$ cat src/rtl/halt_monitor_pkg.sv
// Shared types and constants for the simulation halt monitor.
package halt_monitor_pkg;

    typedef enum logic [1:0] {
        CAUSE_NONE    = 2'b00,
        CAUSE_EBREAK  = 2'b01,
        CAUSE_TIMEOUT = 2'b10,
        CAUSE_STALL   = 2'b11
    } halt_cause_e;

    typedef enum logic [1:0] {
        ST_RUN   = 2'b00,
        ST_DRAIN = 2'b01,
        ST_HALT  = 2'b10
    } state_e;

    localparam logic [31:0] EBREAK_INST = 32'h0010_0073;

    function automatic logic is_ebreak(input logic [31:0] inst);
        return (inst == EBREAK_INST);
    endfunction

endpackage

$ cat src/rtl/pc_trace_ring.sv
// Eight-entry ring of recent commit PCs; read index 0 is the most recent write.
module pc_trace_ring
    import halt_monitor_pkg::*;
(
    input  logic        clock,
    input  logic        reset,
    input  logic        wr_en,
    input  logic [31:0] wr_pc,
    input  logic [2:0]  rd_idx,
    output logic [31:0] rd_pc
);

    logic [31:0] ring_r [8];
    logic [2:0]  wr_ptr_r;
    logic [2:0]  rd_slot_s;

    // Ring storage and write pointer; reset zeroes every slot so unwritten entries read 0.
    always_ff @(posedge clock or posedge reset) begin
        if (reset) begin
            for (int i = 0; i < 8; i++) begin
                ring_r[i] <= 32'd0;
            end
            wr_ptr_r <= 3'd0;
        end else if (wr_en) begin
            ring_r[wr_ptr_r] <= wr_pc;
            wr_ptr_r         <= wr_ptr_r + 3'd1;
        end else begin
            wr_ptr_r <= wr_ptr_r;
        end
    end

    // Combinational lookback from the newest slot.
    always_comb begin
        rd_slot_s = wr_ptr_r - 3'd1 - rd_idx;
        rd_pc     = ring_r[rd_slot_s];
    end

endmodule

$ cat src/rtl/halt_monitor.sv
// Simulation halt monitor: ebreak / timeout / stall detection with retired-instruction stats.
// Optional PC trace ring enabled by defining HALT_MONITOR_TRACE_EN.
module halt_monitor
    import halt_monitor_pkg::*;
#(
    parameter logic [31:0] TIMEOUT_CYCLES = 32'd5_000_000,
    parameter logic [15:0] STALL_LIMIT    = 16'd1024,
    parameter logic [3:0]  DRAIN_CYCLES   = 4'd2
) (
    input  logic        clock,
    input  logic        reset,
    input  logic        commit_valid,
    input  logic [31:0] commit_pc,
    input  logic [31:0] commit_inst,
    input  logic [31:0] a0,
    output logic        halted,
    output logic        good_trap,
    output logic [1:0]  halt_cause,
    output logic [63:0] cycle_cnt,
    output logic [63:0] inst_cnt,
    output logic [31:0] halt_pc
`ifdef HALT_MONITOR_TRACE_EN
    ,
    input  logic [2:0]  trace_idx,
    output logic [31:0] trace_pc
`endif
);

    state_e      state_r, state_s;
    halt_cause_e cause_r, cause_s;
    logic [63:0] cycle_cnt_r, inst_cnt_r, cycle_next_s;
    logic [31:0] halt_pc_r, a0_r;
    logic [15:0] stall_r, stall_next_s;
    logic [3:0]  drain_r;
    logic        halted_r, good_trap_r;
    logic        ebreak_s, timeout_s, stall_hit_s, drain_done_s;

    // Next-state and halt-cause selection; ebreak outranks timeout, which outranks stall.
    always_comb begin
        state_s      = state_r;
        cause_s      = cause_r;
        cycle_next_s = cycle_cnt_r + 64'd1;
        stall_next_s = commit_valid ? 16'd0 : (stall_r + 16'd1);
        ebreak_s     = commit_valid && is_ebreak(commit_inst);
        timeout_s    = (cycle_next_s == {32'd0, TIMEOUT_CYCLES - 32'd1});
        stall_hit_s  = !commit_valid && (stall_next_s == STALL_LIMIT);
        drain_done_s = (({1'b0, drain_r} + 5'd1) >= {1'b0, DRAIN_CYCLES});
        case (state_r)
            ST_RUN: begin
                if (ebreak_s) begin
                    state_s = ST_DRAIN;
                    cause_s = CAUSE_EBREAK;
                end else if (timeout_s) begin
                    state_s = ST_HALT;
                    cause_s = CAUSE_TIMEOUT;
                end else if (stall_hit_s) begin
                    state_s = ST_HALT;
                    cause_s = CAUSE_STALL;
                end else begin
                    state_s = ST_RUN;
                end
            end
            ST_DRAIN: begin
                if (drain_done_s) begin
                    state_s = ST_HALT;
                end else begin
                    state_s = ST_DRAIN;
                end
            end
            ST_HALT: state_s = ST_HALT;
            default: state_s = ST_RUN;
        endcase
    end

    // FSM state, counters and latched halt information.
    always_ff @(posedge clock or posedge reset) begin
        if (reset) begin
            state_r     <= ST_RUN;
            cause_r     <= CAUSE_NONE;
            cycle_cnt_r <= 64'd0;
            inst_cnt_r  <= 64'd0;
            halt_pc_r   <= 32'd0;
            a0_r        <= 32'd0;
            stall_r     <= 16'd0;
            drain_r     <= 4'd0;
            halted_r    <= 1'b0;
            good_trap_r <= 1'b0;
        end else begin
            state_r     <= state_s;
            cause_r     <= cause_s;
            // Status flags follow the HALT state by one cycle, giving the DRAIN_CYCLES+1 ebreak latency.
            halted_r    <= (state_r == ST_HALT);
            good_trap_r <= (state_r == ST_HALT) && (cause_r == CAUSE_EBREAK) && (a0_r == 32'd0);
            case (state_r)
                ST_RUN: begin
                    cycle_cnt_r <= cycle_next_s;
                    stall_r     <= stall_next_s;
                    drain_r     <= 4'd0;
                    if (commit_valid) begin
                        inst_cnt_r <= inst_cnt_r + 64'd1;
                        halt_pc_r  <= commit_pc;
                    end
                    if (ebreak_s) begin
                        a0_r <= a0;
                    end
                end
                ST_DRAIN: drain_r <= drain_r + 4'd1;
                default:  drain_r <= drain_r;
            endcase
        end
    end

    assign halted     = halted_r;
    assign good_trap  = good_trap_r;
    assign halt_cause = cause_r;
    assign cycle_cnt  = cycle_cnt_r;
    assign inst_cnt   = inst_cnt_r;
    assign halt_pc    = halt_pc_r;

`ifdef HALT_MONITOR_TRACE_EN
    pc_trace_ring u_trace (
        .clock  (clock),
        .reset  (reset),
        .wr_en  ((state_r == ST_RUN) && commit_valid),
        .wr_pc  (commit_pc),
        .rd_idx (trace_idx),
        .rd_pc  (trace_pc)
    );
`endif

endmodule

$ cat config.mk
export PLATFORM = ihp-sg13g2
export DESIGN_NAME = halt_monitor
export DESIGN_NICKNAME = d
export VERILOG_FILES = /design/src/rtl/halt_monitor_pkg.sv /design/src/rtl/pc_trace_ring.sv /design/src/rtl/halt_monitor.sv
export SDC_FILE = /design/constraint.sdc
export NUM_CORES = 1
export LEC_CHECK = 0
export BUFFER_PORTS_ARGS = -buffer_cell sg13g2_buf_2
export CAP_MARGIN = 20
export CORE_MARGIN = 25
export CORE_UTILIZATION = 55
export CTS_CLUSTER_SIZE = 7
export DETAILED_ROUTE_END_ITERATION = 12
export PLACE_DENSITY = 0.91
export SYNTH_ARGS = -nofsm -noshare
export SYNTH_HDL_FRONTEND = slang
export SYNTH_SLANG_ARGS = --single-unit
$ cat constraint.sdc
create_clock -name clock -period 4.8 [get_ports clock]
set_input_delay 0.24 -clock clock [delete_from_list [all_inputs] [get_ports clock]]
set_output_delay 0.24 -clock clock [all_outputs]
set_load 0.05 [all_outputs]
==> impl_metrics.toml, run 1 <==
[clock_tree]
clk_pin_slew_ps = 20
cts_made_buffers = 41
clock_latency_ps = 290
cts_hold_buf = 0
cts_num_sinks = 218
cts_tree = "built"
htree_levels = 3
clockBufferDepth = 3
cts_resized = 0
cts-root-buf = "buf_8"
cts_post_setup_buffers_inserted = 0

[sta]
fin_crit_ps = 2216
fin_skew_ps = 8.539
finalSetupViolCount = 0
rsz0062_at_grt = "no"
drv_fanout = 0
setup_tns_ps = 0
tightest_slew_ps = 517.3
max_freq_ghz = 0.4513
finalHoldViolCount = 0
relSlewSlack_pct = 79.37
drv_slew = 0
post-route-period-util_pct = 46.16

[logic_synthesis]
synth_flop_cell = "dfrbpq_1"
syn_nets = 1064
yosysWarnings = 1
synth_cells = 965
synth_cell_types = 31
synth_top_area_share_pct = 56.67
ys_ff_latch = 218
synth_commonest_cells = "dfrbpq_1 (218), xnor2_1 (89), nand2_1 (84)"
synth_area_um2 = 18840
synth.most_common_cell = "dfrbpq_1"
synth_area_leaders = "dfrbpq_1 (57%), mux2_1 (7.0%), xnor2_1 (6.9%)"
synth_top_area_cell = "dfrbpq_1"
synth_area_per_cell_um2 = 19.53
yosysSeqAreaShare_pct = 56.67

[worst_setup_path]
crit_top_cell = "and4_1"
end_kind = "flip-flop"
rrSetupSlack_ps = 2580
worstPathCellList = "or2_1 > or4_1 > nor4_2 > and4_1 > and4_1 > and4_1 > nand4_1 > xnor2_1"
crit-reg2reg-launch = "state_r[1]"
crit_buf_inv = 0
required_ps = 4960
r2r_end = "inst_cnt[63]"
crit_fanout = 7
crit_path_start_kind = "flip-flop"
arrival_ps = 2370
path_delay_family = "simple AND/OR/NAND/NOR gates"
slowest_stage = "or4_1"
reg2reg_depth = 8
cp.depth = 8
cpPeakStageDelay_ps = 310
critical_path_class = "flip-flop to flip-flop"

[pwr]
p_leak_nw = 848.5
power_density_nw_per_um2 = 183.4
power_mw = 4.179
ir_drop_uv = 3062

[cells_and_area]
area_growth_pct = 20.92
final_core_util_pct = 68.14
drive_gt1_share_pct = 24.46
nFillCells = 1448
final_nets = 1358
diodes = 0
finalInstanceArea_um2 = 22790

[floorplanning]
rows = 48
die_area_um2 = 55270
die_h_um = 235.1
dieWidth_um = 235.1
taps = 0
core_um2 = 33440
num_io_pins = 263
start_util_pct = 56.35

[routing]
drc = 0
drt_pass1_iterations = 4
vias = 7977
via_per_inst = 6.336
ant_nets = 0
wirelength_um = 41510
drt_iter0_markers = 519
wl_per_cell_um = 32.97

[grt]
grt_pass1_wl_um = 61850
antenna_found_initial = 0
first_global_vias = 8077
grt_overflow = 0
grt_use_total_pct = 9.715
grt_max_degree = 9

[placed_design]
numPortBuffers = 262
place_area_um2 = 21070
gp_congestion = 0.6437
hpwlAfterDp_um = 32700

[min_path]
whs_endpoint = "a0_r[26]"
min_path_cells = 2
hp-start = "a0[26]"
hold_class = "input pin to flip-flop"

[flow_run]
drv_cap = 0

[status]
status = "complete, no violations"
[report_power, final]
group	internal, mW	switching, mW
clock	1.13	0.540
combinational	0.0268	0.0366
sequential	2.44	0.000452
total	3.60	0.578
[metal layers]
layer / global-route usage (%) / wire length (µm) / vias to the layer above
Metal1: - / - / 4082
Metal2: 23.51 / 21010 / 3718
Metal3: 16.06 / 19570 / 175
Metal4: 0.04757 / 917 / 2
Metal5: 0 / 6 / -
[area by class of cell]
cell class,count,area (µm²),share of cell area [%]
multi-input combinational,642,7397,32.46
inverter,35,190.5,0.8361
sequential,218,10680,46.87
timing repair buffer,321,2805,12.31
clock inverter,1,5.443,0.02389
clock buffer,42,1709,7.501
[cell usage in the layout (no fill, tap or decap), types with 10 or more instances in the layout]
cell type and instances:
inv_1 36, or2_1 12, nor2b_1 10, and3_1 12
xor2_1 43, nor3_1 39, nor2_1 43, dfrbpq_1 218
nor4_1 24, mux2_1 73, a21oi_1 17, nand4_1 38
o21ai_1 25, xnor2_1 89, nand3_1 51, buf_1 59
and2_1 21, buf_16 33, buf_2 262, and4_1 17
nand2_1 84
[stage by stage]
| stage | std cells | setup slack (ps) | hold slack (ps) |
|---|---|---|---|
| after floorplan | 965 | 661.2 | 283.7 |
| after global placement | 1216 | 2669 | 278.7 |
| after detailed placement | 1216 | 2562 | 284.6 |
| after CTS | 1259 | 2567 | 125.6 |
| after global routing | 1259 | 2427 | 108.3 |
| final | 1259 | 2584 | 146.5 |
[registers in the layout (all words and copies together) (netlist names)]
signal	flops
halt_pc	32
stall_r	16
good_trap	1
halted	1
halt_cause	2
state_r	2
cycle_cnt	64
inst_cnt	64
drain_r	4
a0_r	32
[logic make-up (layout without fill, tap and decap cells)]
| group | count (synthesis) | in the layout | synth area share, % |
|---|---|---|---|
| buffers and inverters | 105 | 399 | 4.073 |
| AND/OR/NAND/NOR | 377 | 377 | 18.88 |
| flip-flops | 218 | 218 | 56.67 |
| AO/OA/AOI/OAI | 60 | 60 | 3.176 |
| multiplexers | 73 | 73 | 7.029 |
| XOR/XNOR | 132 | 132 | 10.17 |
[how the worst max path moves through the flow]
stage                            start            to  slack (ps)
final                       state_r[1]  inst_cnt[63]        2580
after global routing        state_r[1]  inst_cnt[63]        2430
after CTS                   state_r[1]  inst_cnt[63]        2570
after detailed placement  commit_valid  inst_cnt[63]        2560
after global placement      state_r[1]  inst_cnt[63]        2670
after floorplan                  reset       a0_r[0]         660
(Power assumes the default switching activity.)
==> run 2, diff against run 1 <==
--- a/config.mk
+++ b/config.mk
@@ -5,13 +5,14 @@
 export SDC_FILE = /design/constraint.sdc
 export NUM_CORES = 1
 export LEC_CHECK = 0
+export ABC_AREA = 1
 export BUFFER_PORTS_ARGS = -buffer_cell sg13g2_buf_2
 export CAP_MARGIN = 20
 export CORE_MARGIN = 25
-export CORE_UTILIZATION = 55
+export CORE_UTILIZATION = 50
 export CTS_CLUSTER_SIZE = 7
 export DETAILED_ROUTE_END_ITERATION = 12
-export PLACE_DENSITY = 0.91
+export PLACE_DENSITY = 0.86
 export SYNTH_ARGS = -nofsm -noshare
 export SYNTH_HDL_FRONTEND = slang
 export SYNTH_SLANG_ARGS = --single-unit
==> constraint.sdc (replaced) <==
create_clock -name clock -period 2 [get_ports clock]
set_input_delay 0.1 -clock clock [delete_from_list [all_inputs] [get_ports clock]]
set_output_delay 0.1 -clock clock [all_outputs]
set_load 0.05 [all_outputs]
==> run 2 against run 1 <==
Net effect:
- the flow now finishes with violations (setup timing)
- first-iteration DRC count grew 100%
- combinational power rose to 14 times the previous value
- die area up 14%
- routed wire length increased by 35%
- count of clock-buffer cells in the layout up 10
- worst hold slack lost 110 ps
- cell count increased by 54%
- sequential power rose to 2.5 times the previous value
- synthesized cell count rose by 30%
==> impl_metrics.toml, run 2 <==
[placed_design]
numPortBuffers = 262
hpwlAfterDp_um = 39970
place_area_um2 = 24310
gp_congestion = 0.5893

[grt]
first_global_vias = 11350
grt_use_total_pct = 11.21
grt_pass1_wl_um = 81520
antenna_found_initial = 0
grt_max_degree = 9
grt_overflow = 0

[pwr]
ir_drop_uv = 7874
p_leak_nw = 952.9
power_density_nw_per_um2 = 399.0

[clock_tree]
cts_num_sinks = 218
cts_made_buffers = 41
htree_levels = 3
cts-root-buf = "buf_8"
clock_latency_ps = 300
cts_tree = "built"
clk_pin_slew_ps = 30
clockBufferDepth = 3

[cells_and_area]
drive_gt1_share_pct = 23.49
final_common_cell = "buf_1"
finalInstanceArea_um2 = 27940
diodes = 0
final_cell_mix = "buf_1 (306), buf_2 (301), dfrbpq_1 (207)"
final_nets = 2022
area_growth_pct = 38.82

[routing]
wl_metal4_um = 4088
wirelength_um = 55830
wl_per_cell_um = 28.88
via_per_inst = 6.094
wl_metal3_um = 21210
drt_pass1_iterations = 5
vias = 11780
wl_metal2_um = 30480
drc = 0
drt_iter0_markers = 1036
ant_nets = 0

[floorplanning]
start_util_pct = 51.15
rows = 52
taps = 0
die_area_um2 = 62810
core_um2 = 39340
num_io_pins = 263
die_h_um = 250.6
dieWidth_um = 250.6

[worst_setup_path]
worstPathCellList = "nand2_2 > nor2_2 > nand4_1 > nor3_2 > nand4_1 > buf_2 > nor3_2 > nand4_1 > buf_2 > nor3_2 > nand2_2 > nor2_2 > nand2_2 > xor2_1 > buf_1 > nand2_1 > nor2_1 > nand4_1 > a21oi_2 > nand2_2"
end_kind = "flip-flop"
arrival_ps = 2830
cpPeakStageDelay_ps = 200
crit_path_start_kind = "flip-flop"
slowest_stage = "nor3_2"
required_ps = 2180
critical_path_class = "flip-flop to flip-flop"
crit_fanout = 5

[logic_synthesis]
synth_top_area_cell = "dfrbpq_1"
synth_top_area_share_pct = 53.07
synth_commonest_cells = "dfrbpq_1 (218), nand2_1 (171), nor2_1 (168)"
synth_area_um2 = 20120
synth_cells = 1251
synth.most_common_cell = "dfrbpq_1"
yosysWarnings = 1
synth_area_per_cell_um2 = 16.09
synth_flop_cell = "dfrbpq_1"
synth_cell_types = 33
synth_area_leaders = "dfrbpq_1 (53%), nand2_1 (6.2%), nor2_1 (6.1%)"
syn_nets = 1350
yosysSeqAreaShare_pct = 53.07
ys_ff_latch = 218

[min_path]
hold_class = "input pin to flip-flop"

[sta]
relSlewSlack_pct = 76.81
finalHoldViolCount = 0
post-route-period-util_pct = 132.5
rsz0062_at_grt = "yes"
tightest_slew_ps = 581.6
drv_slew = 0
drv_fanout = 0
hold-worst-slack_ps = 40.11
finalWorstSetupSlack_ps = -650.6
finalSetupViolCount = 35
max_freq_ghz = 0.3773
fin_crit_ps = 2651
fin_skew_ps = 14.24

[flow_run]
drv_cap = 0

[status]
status = "finished, violations left"
violations = "setup timing"
## run 2: cell types whose count changed after synthesis, moves of 17 or more
cell     previous run  this run
nor2_1             43       168
nand2_1            84       171
xor2_1             43        20
mux2_1             73        56
a21oi_1            17        74
inv_1              35       148
buf_1              62        30
xnor2_1            89        71
## run 2: repair_timing
action                                 CTS  global route
hold buffers                            54             6
endpoints found under the hold margin   54             6
resized for setup                       46            61
setup endpoints to repair               32            59
pin swaps                               30            33
setup buffers                           42            51
## run 2: per-layer routing
metal | up-vias | share of wire, % | GRT usage (%)
Metal4 | 11 | 7.3 | 0.7643
Metal5 | - | 0.10 | 0
Metal3 | 656 | 38 | 15.56
Metal2 | 5485 | 55 | 30.18
Metal1 | 5628 | - | -
## run 2: layout make-up
cell class,instances,area (µm²)
fillers,1668,11410
clock buffers,52,1782
inverters,148,823.7
clock inverters,1,5.443
flip-flops and latches,218,10700
multi-input cells,851,8644
repair buffers,663,5982
## run 2: critical path: cells and delay by family (launching register included)
family / cells / cell delay [ps]
AOI/OAI and AO/OA: 1 / 100
xor gates and xnor gates: 1 / 160
buffers and inverters: 3 / 370
DFF: 1 / 190
and+or+nand+nor: 15 / 1750
## run 2: power by group
group | internal, mW | total, mW | switching, mW
Combinational | 0.315 | 0.866 | 0.551
Sequential | 6.02 | 6.12 | 0.0939
Clock | 2.78 | 4.16 | 1.38
## run 2: kinds of logic after synthesis
| logic type | after synthesis | synth area share [%] |
|---|---|---|
| AND/OR/NAND/NOR | 596 | 24.93 |
| XOR/XNOR | 91 | 6.564 |
| AO/OA/AOI/OAI | 108 | 4.950 |
| buffers and inverters | 182 | 5.437 |
| flip-flops | 218 | 53.07 |
| multiplexers | 56 | 5.049 |
## run 2: worst paths after layout
| check | startpoint | to | slack, ps | depth (start not counted) |
|---|---|---|---|---|
| worst max register to register | cycle_cnt[2] | halt_cause[0] | -650 | 20 |
| worst min-delay path | a0[3] | a0_r[3] | 40 | 2 |
| min in group asynchronous | reset | halt_cause[0] | 190 | 3 |
| worst max-delay path | cycle_cnt[2] | halt_cause[0] | -650 | 20 |
| worst min register to register | drain_r[2] | drain_r[2] | 290 | 2 |
| max in group asynchronous | reset | halt_pc[25] | 1150 | 5 |
## run 2: through the flow
step / setup slack [ps] / utilization [%] / instances / TNS [ps] / power, mW
2_1_floorplan: -477.0 / - / 1251 / -2754 / 6.589
4_1_cts: -455.6 / 69.77 / 1901 / -3551 / 11.12
5_1_grt: -823.8 / 71.01 / 1933 / -13340 / 11.40
6_report: -650.6 / 71.01 / 1933 / -7034 / 11.15
3_3_place_gp: -377.7 / 61.79 / 1755 / -1608 / 6.881
3_5_place_dp: -496.8 / 61.79 / 1755 / -3468 / 6.914
==> run 3, diff against run 2 <==
--- a/config.mk
+++ b/config.mk
@@ -9,10 +9,12 @@
 export BUFFER_PORTS_ARGS = -buffer_cell sg13g2_buf_2
 export CAP_MARGIN = 20
 export CORE_MARGIN = 25
-export CORE_UTILIZATION = 50
+export CORE_UTILIZATION = 51
+export CTS_BUF_LIST = sg13g2_buf_8
 export CTS_CLUSTER_SIZE = 7
 export DETAILED_ROUTE_END_ITERATION = 12
-export PLACE_DENSITY = 0.86
+export PLACE_DENSITY = 0.88
+export REMOVE_ABC_BUFFERS = 1
 export SYNTH_ARGS = -nofsm -noshare
 export SYNTH_HDL_FRONTEND = slang
 export SYNTH_SLANG_ARGS = --single-unit
==> run 3 against run 2 <==
Net effect:
- the flow still finishes with violations (setup timing)
- critical path type unchanged
- maximum frequency rose by 3.8%
- clock power shrank 36%
- sequential cell count stayed put
- combinational power is 3.6% higher
- count of clock-buffer cells in the layout shrank 11
- largest cell class unchanged
- setup slack improved by 98 ps
- sequential power fell by 0.8%
- first-iteration DRC count down 15%
- critical path depth is 1 higher
- die area down 1.6%
- sequential share of layout area grew 1.7 points
- clock skew is 2.7 ps lower
==> impl_metrics.toml, run 3 (synthesis gave the netlist of run 2 again) <==
[pwr]
p_sw_share_pct = 18.57
internal_power_mw = 7.842
power_mw = 9.632
power_density_nw_per_um2 = 360.4
p_leak_nw = 965.6
combPwrFrac_pct = 9.3
seqPwrFrac_pct = 63.0
p_clk_share_pct = 27.7
p_switching_mw = 1.789
ir_drop_uv = 8276

[placed_design]
dp.cells = 1771
hpwlAfterDp_um = 39440
numPortBuffers = 262
gp_congestion = 0.5628

[worst_setup_path]
crit_top_cell = "nand2_2"
rrSetupSlack_ps = -550
r2r_end = "halt_cause[0]"
path_delay_family = "simple AND/OR/NAND/NOR gates"
arrival_ps = 2710
end_kind = "flip-flop"
crit-reg2reg-launch = "cycle_cnt[9]"
crit_start = "cycle_cnt[9]"
slowest_stage = "dfrbpq_1"
reg2reg_depth = 21
cp.depth = 21
required_ps = 2160
crit_buf_inv = 3
crit_path_start_kind = "flip-flop"
worstPathCellList = "inv_1 > nor3_1 > nand2_2 > nor3_2 > nand4_1 > buf_2 > nor3_2 > nand2_2 > nor2_2 > nand3_1 > nor2_2 > nand2b_1 > xnor2_1 > buf_1 > nand2_1 > nor4_2 > nand3_1 > nand2_1 > nand2_2 > nand2_2 > nand2_2"
critical_path_class = "flip-flop to flip-flop"
crit_path_end = "halt_cause[0]"
crit_fanout = 4
cpPeakStageDelay_ps = 190

[cells_and_area]
area_growth_pct = 32.82
final_core_util_pct = 68.76
nFillCells = 1729
diodes = 0
fin_cells = 1899
final_nets = 1998
multi_input_area_um2 = 8606
final_cell_mix = "buf_2 (299), buf_1 (291), dfrbpq_1 (215)"
seq_area_um2 = 10690
drive_gt1_share_pct = 22.49
final_common_cell = "buf_2"

[grt]
grt_max_degree = 9
first_global_vias = 10970
grt_overflow = 0
antenna_found_initial = 0
grt_pass1_wl_um = 76620
grt_use_total_pct = 10.54

[sta]
max_freq_ghz = 0.3918
finalSetupViolCount = 27
tightest_slew_ps = 372.3
hold-worst-slack_ps = 25.46
relSlewSlack_pct = 85.15
drv_fanout = 0
fin_crit_ps = 2552
finalHoldViolCount = 0
drv_slew = 0
fin_skew_ps = 11.52
post-route-period-util_pct = 127.6
rsz0062_at_grt = "yes"
finalWorstSetupSlack_ps = -552.4

[floorplanning]
rows = 52
core_um2 = 38870
die_area_um2 = 61820
die_h_um = 248.6
num_io_pins = 263
taps = 0
dieWidth_um = 248.6
start_util_pct = 51.77

[routing]
drc = 0
wl_per_cell_um = 27.52
ant_nets = 0
drt_pass1_iterations = 5
via_per_inst = 5.885
wirelength_um = 52250
drt_iter0_markers = 877
vias = 11180

[clock_tree]
cts_tree = "built"
clockBufferDepth = 3
htree_levels = 3
clock_latency_ps = 280
cts-root-buf = "buf_8"
clk_pin_slew_ps = 30
cts_made_buffers = 41
cts_num_sinks = 218

[min_path]
hold_class = "input pin to flip-flop"
hp-start = "a0[0]"
min_path_cells = 2

[flow_run]
drv_cap = 0

[status]
status = "finished, violations left"
violations = "setup timing"
run 3: cell types whose count changed in the layout (fill, tap and decap cells not counted), sizes merged:
cell	before	now
dlygate4sd3	60	46
buf	655	634
inv	149	150
run 3: final cells by class:
class / instances / area share, %
Clock buffer: 41 / 3.618
Clock inverter: 2 / 0.06110
Inverter: 148 / 3.055
Multi-Input combinational cell: 851 / 32.20
Sequential cell: 218 / 39.98
Timing Repair Buffer: 639 / 21.09
run 3: worst min-delay path by stage:
stage	endpoint	slack, ps
3_3_place_gp	a0_r[24]	270
5_1_grt	a0_r[19]	-2
4_1_cts	a0_r[0]	0.8
2_1_floorplan	a0_r[10]	200
3_5_place_dp	a0_r[24]	270
6_report	a0_r[0]	30
run 3: what timing repair did:
action | CTS | global route
setup endpoints to repair | 29 | 53
resized for setup | 26 | 65
endpoints found under the hold margin | 30 | 16
hold buffers | 30 | 16
setup buffers | 23 | 36
pin swaps | 11 | 27
gates cloned | 0 | 0
run 3: power by group through the flow:
stage          Clock [mW]  Combinational (mW)  Sequential, mW
2_1_floorplan           0               0.187            6.46
3_3_place_gp            0               0.791            6.11
3_5_place_dp            0               0.811            6.12
4_1_cts              2.66               0.857            6.07
5_1_grt              2.85               0.942            6.08
6_report             2.66               0.897            6.07
run 3: through the flow:
stage / setup slack, ps / area [µm²] / setup TNS [ps]
final: -552.4 / 26730 / -4485
after global routing: -710.5 / 26730 / -9961
after detailed placement: -411.2 / 24370 / -3219
after CTS: -384.0 / 26080 / -2021
after global placement: -364.9 / 24370 / -2215
after floorplan: -4739 / 19840 / -1035930
run 3: per-layer routing:
| layer | routed length [µm] | track usage, % | share of wire [%] |
|---|---|---|---|
| Metal2 | 28670 | 27.71 | 55 |
| Metal3 | 20640 | 15.14 | 40 |
| Metal4 | 2908 | 0.7363 | 5.6 |
| Metal5 | 28 | 0 | 0.054 |
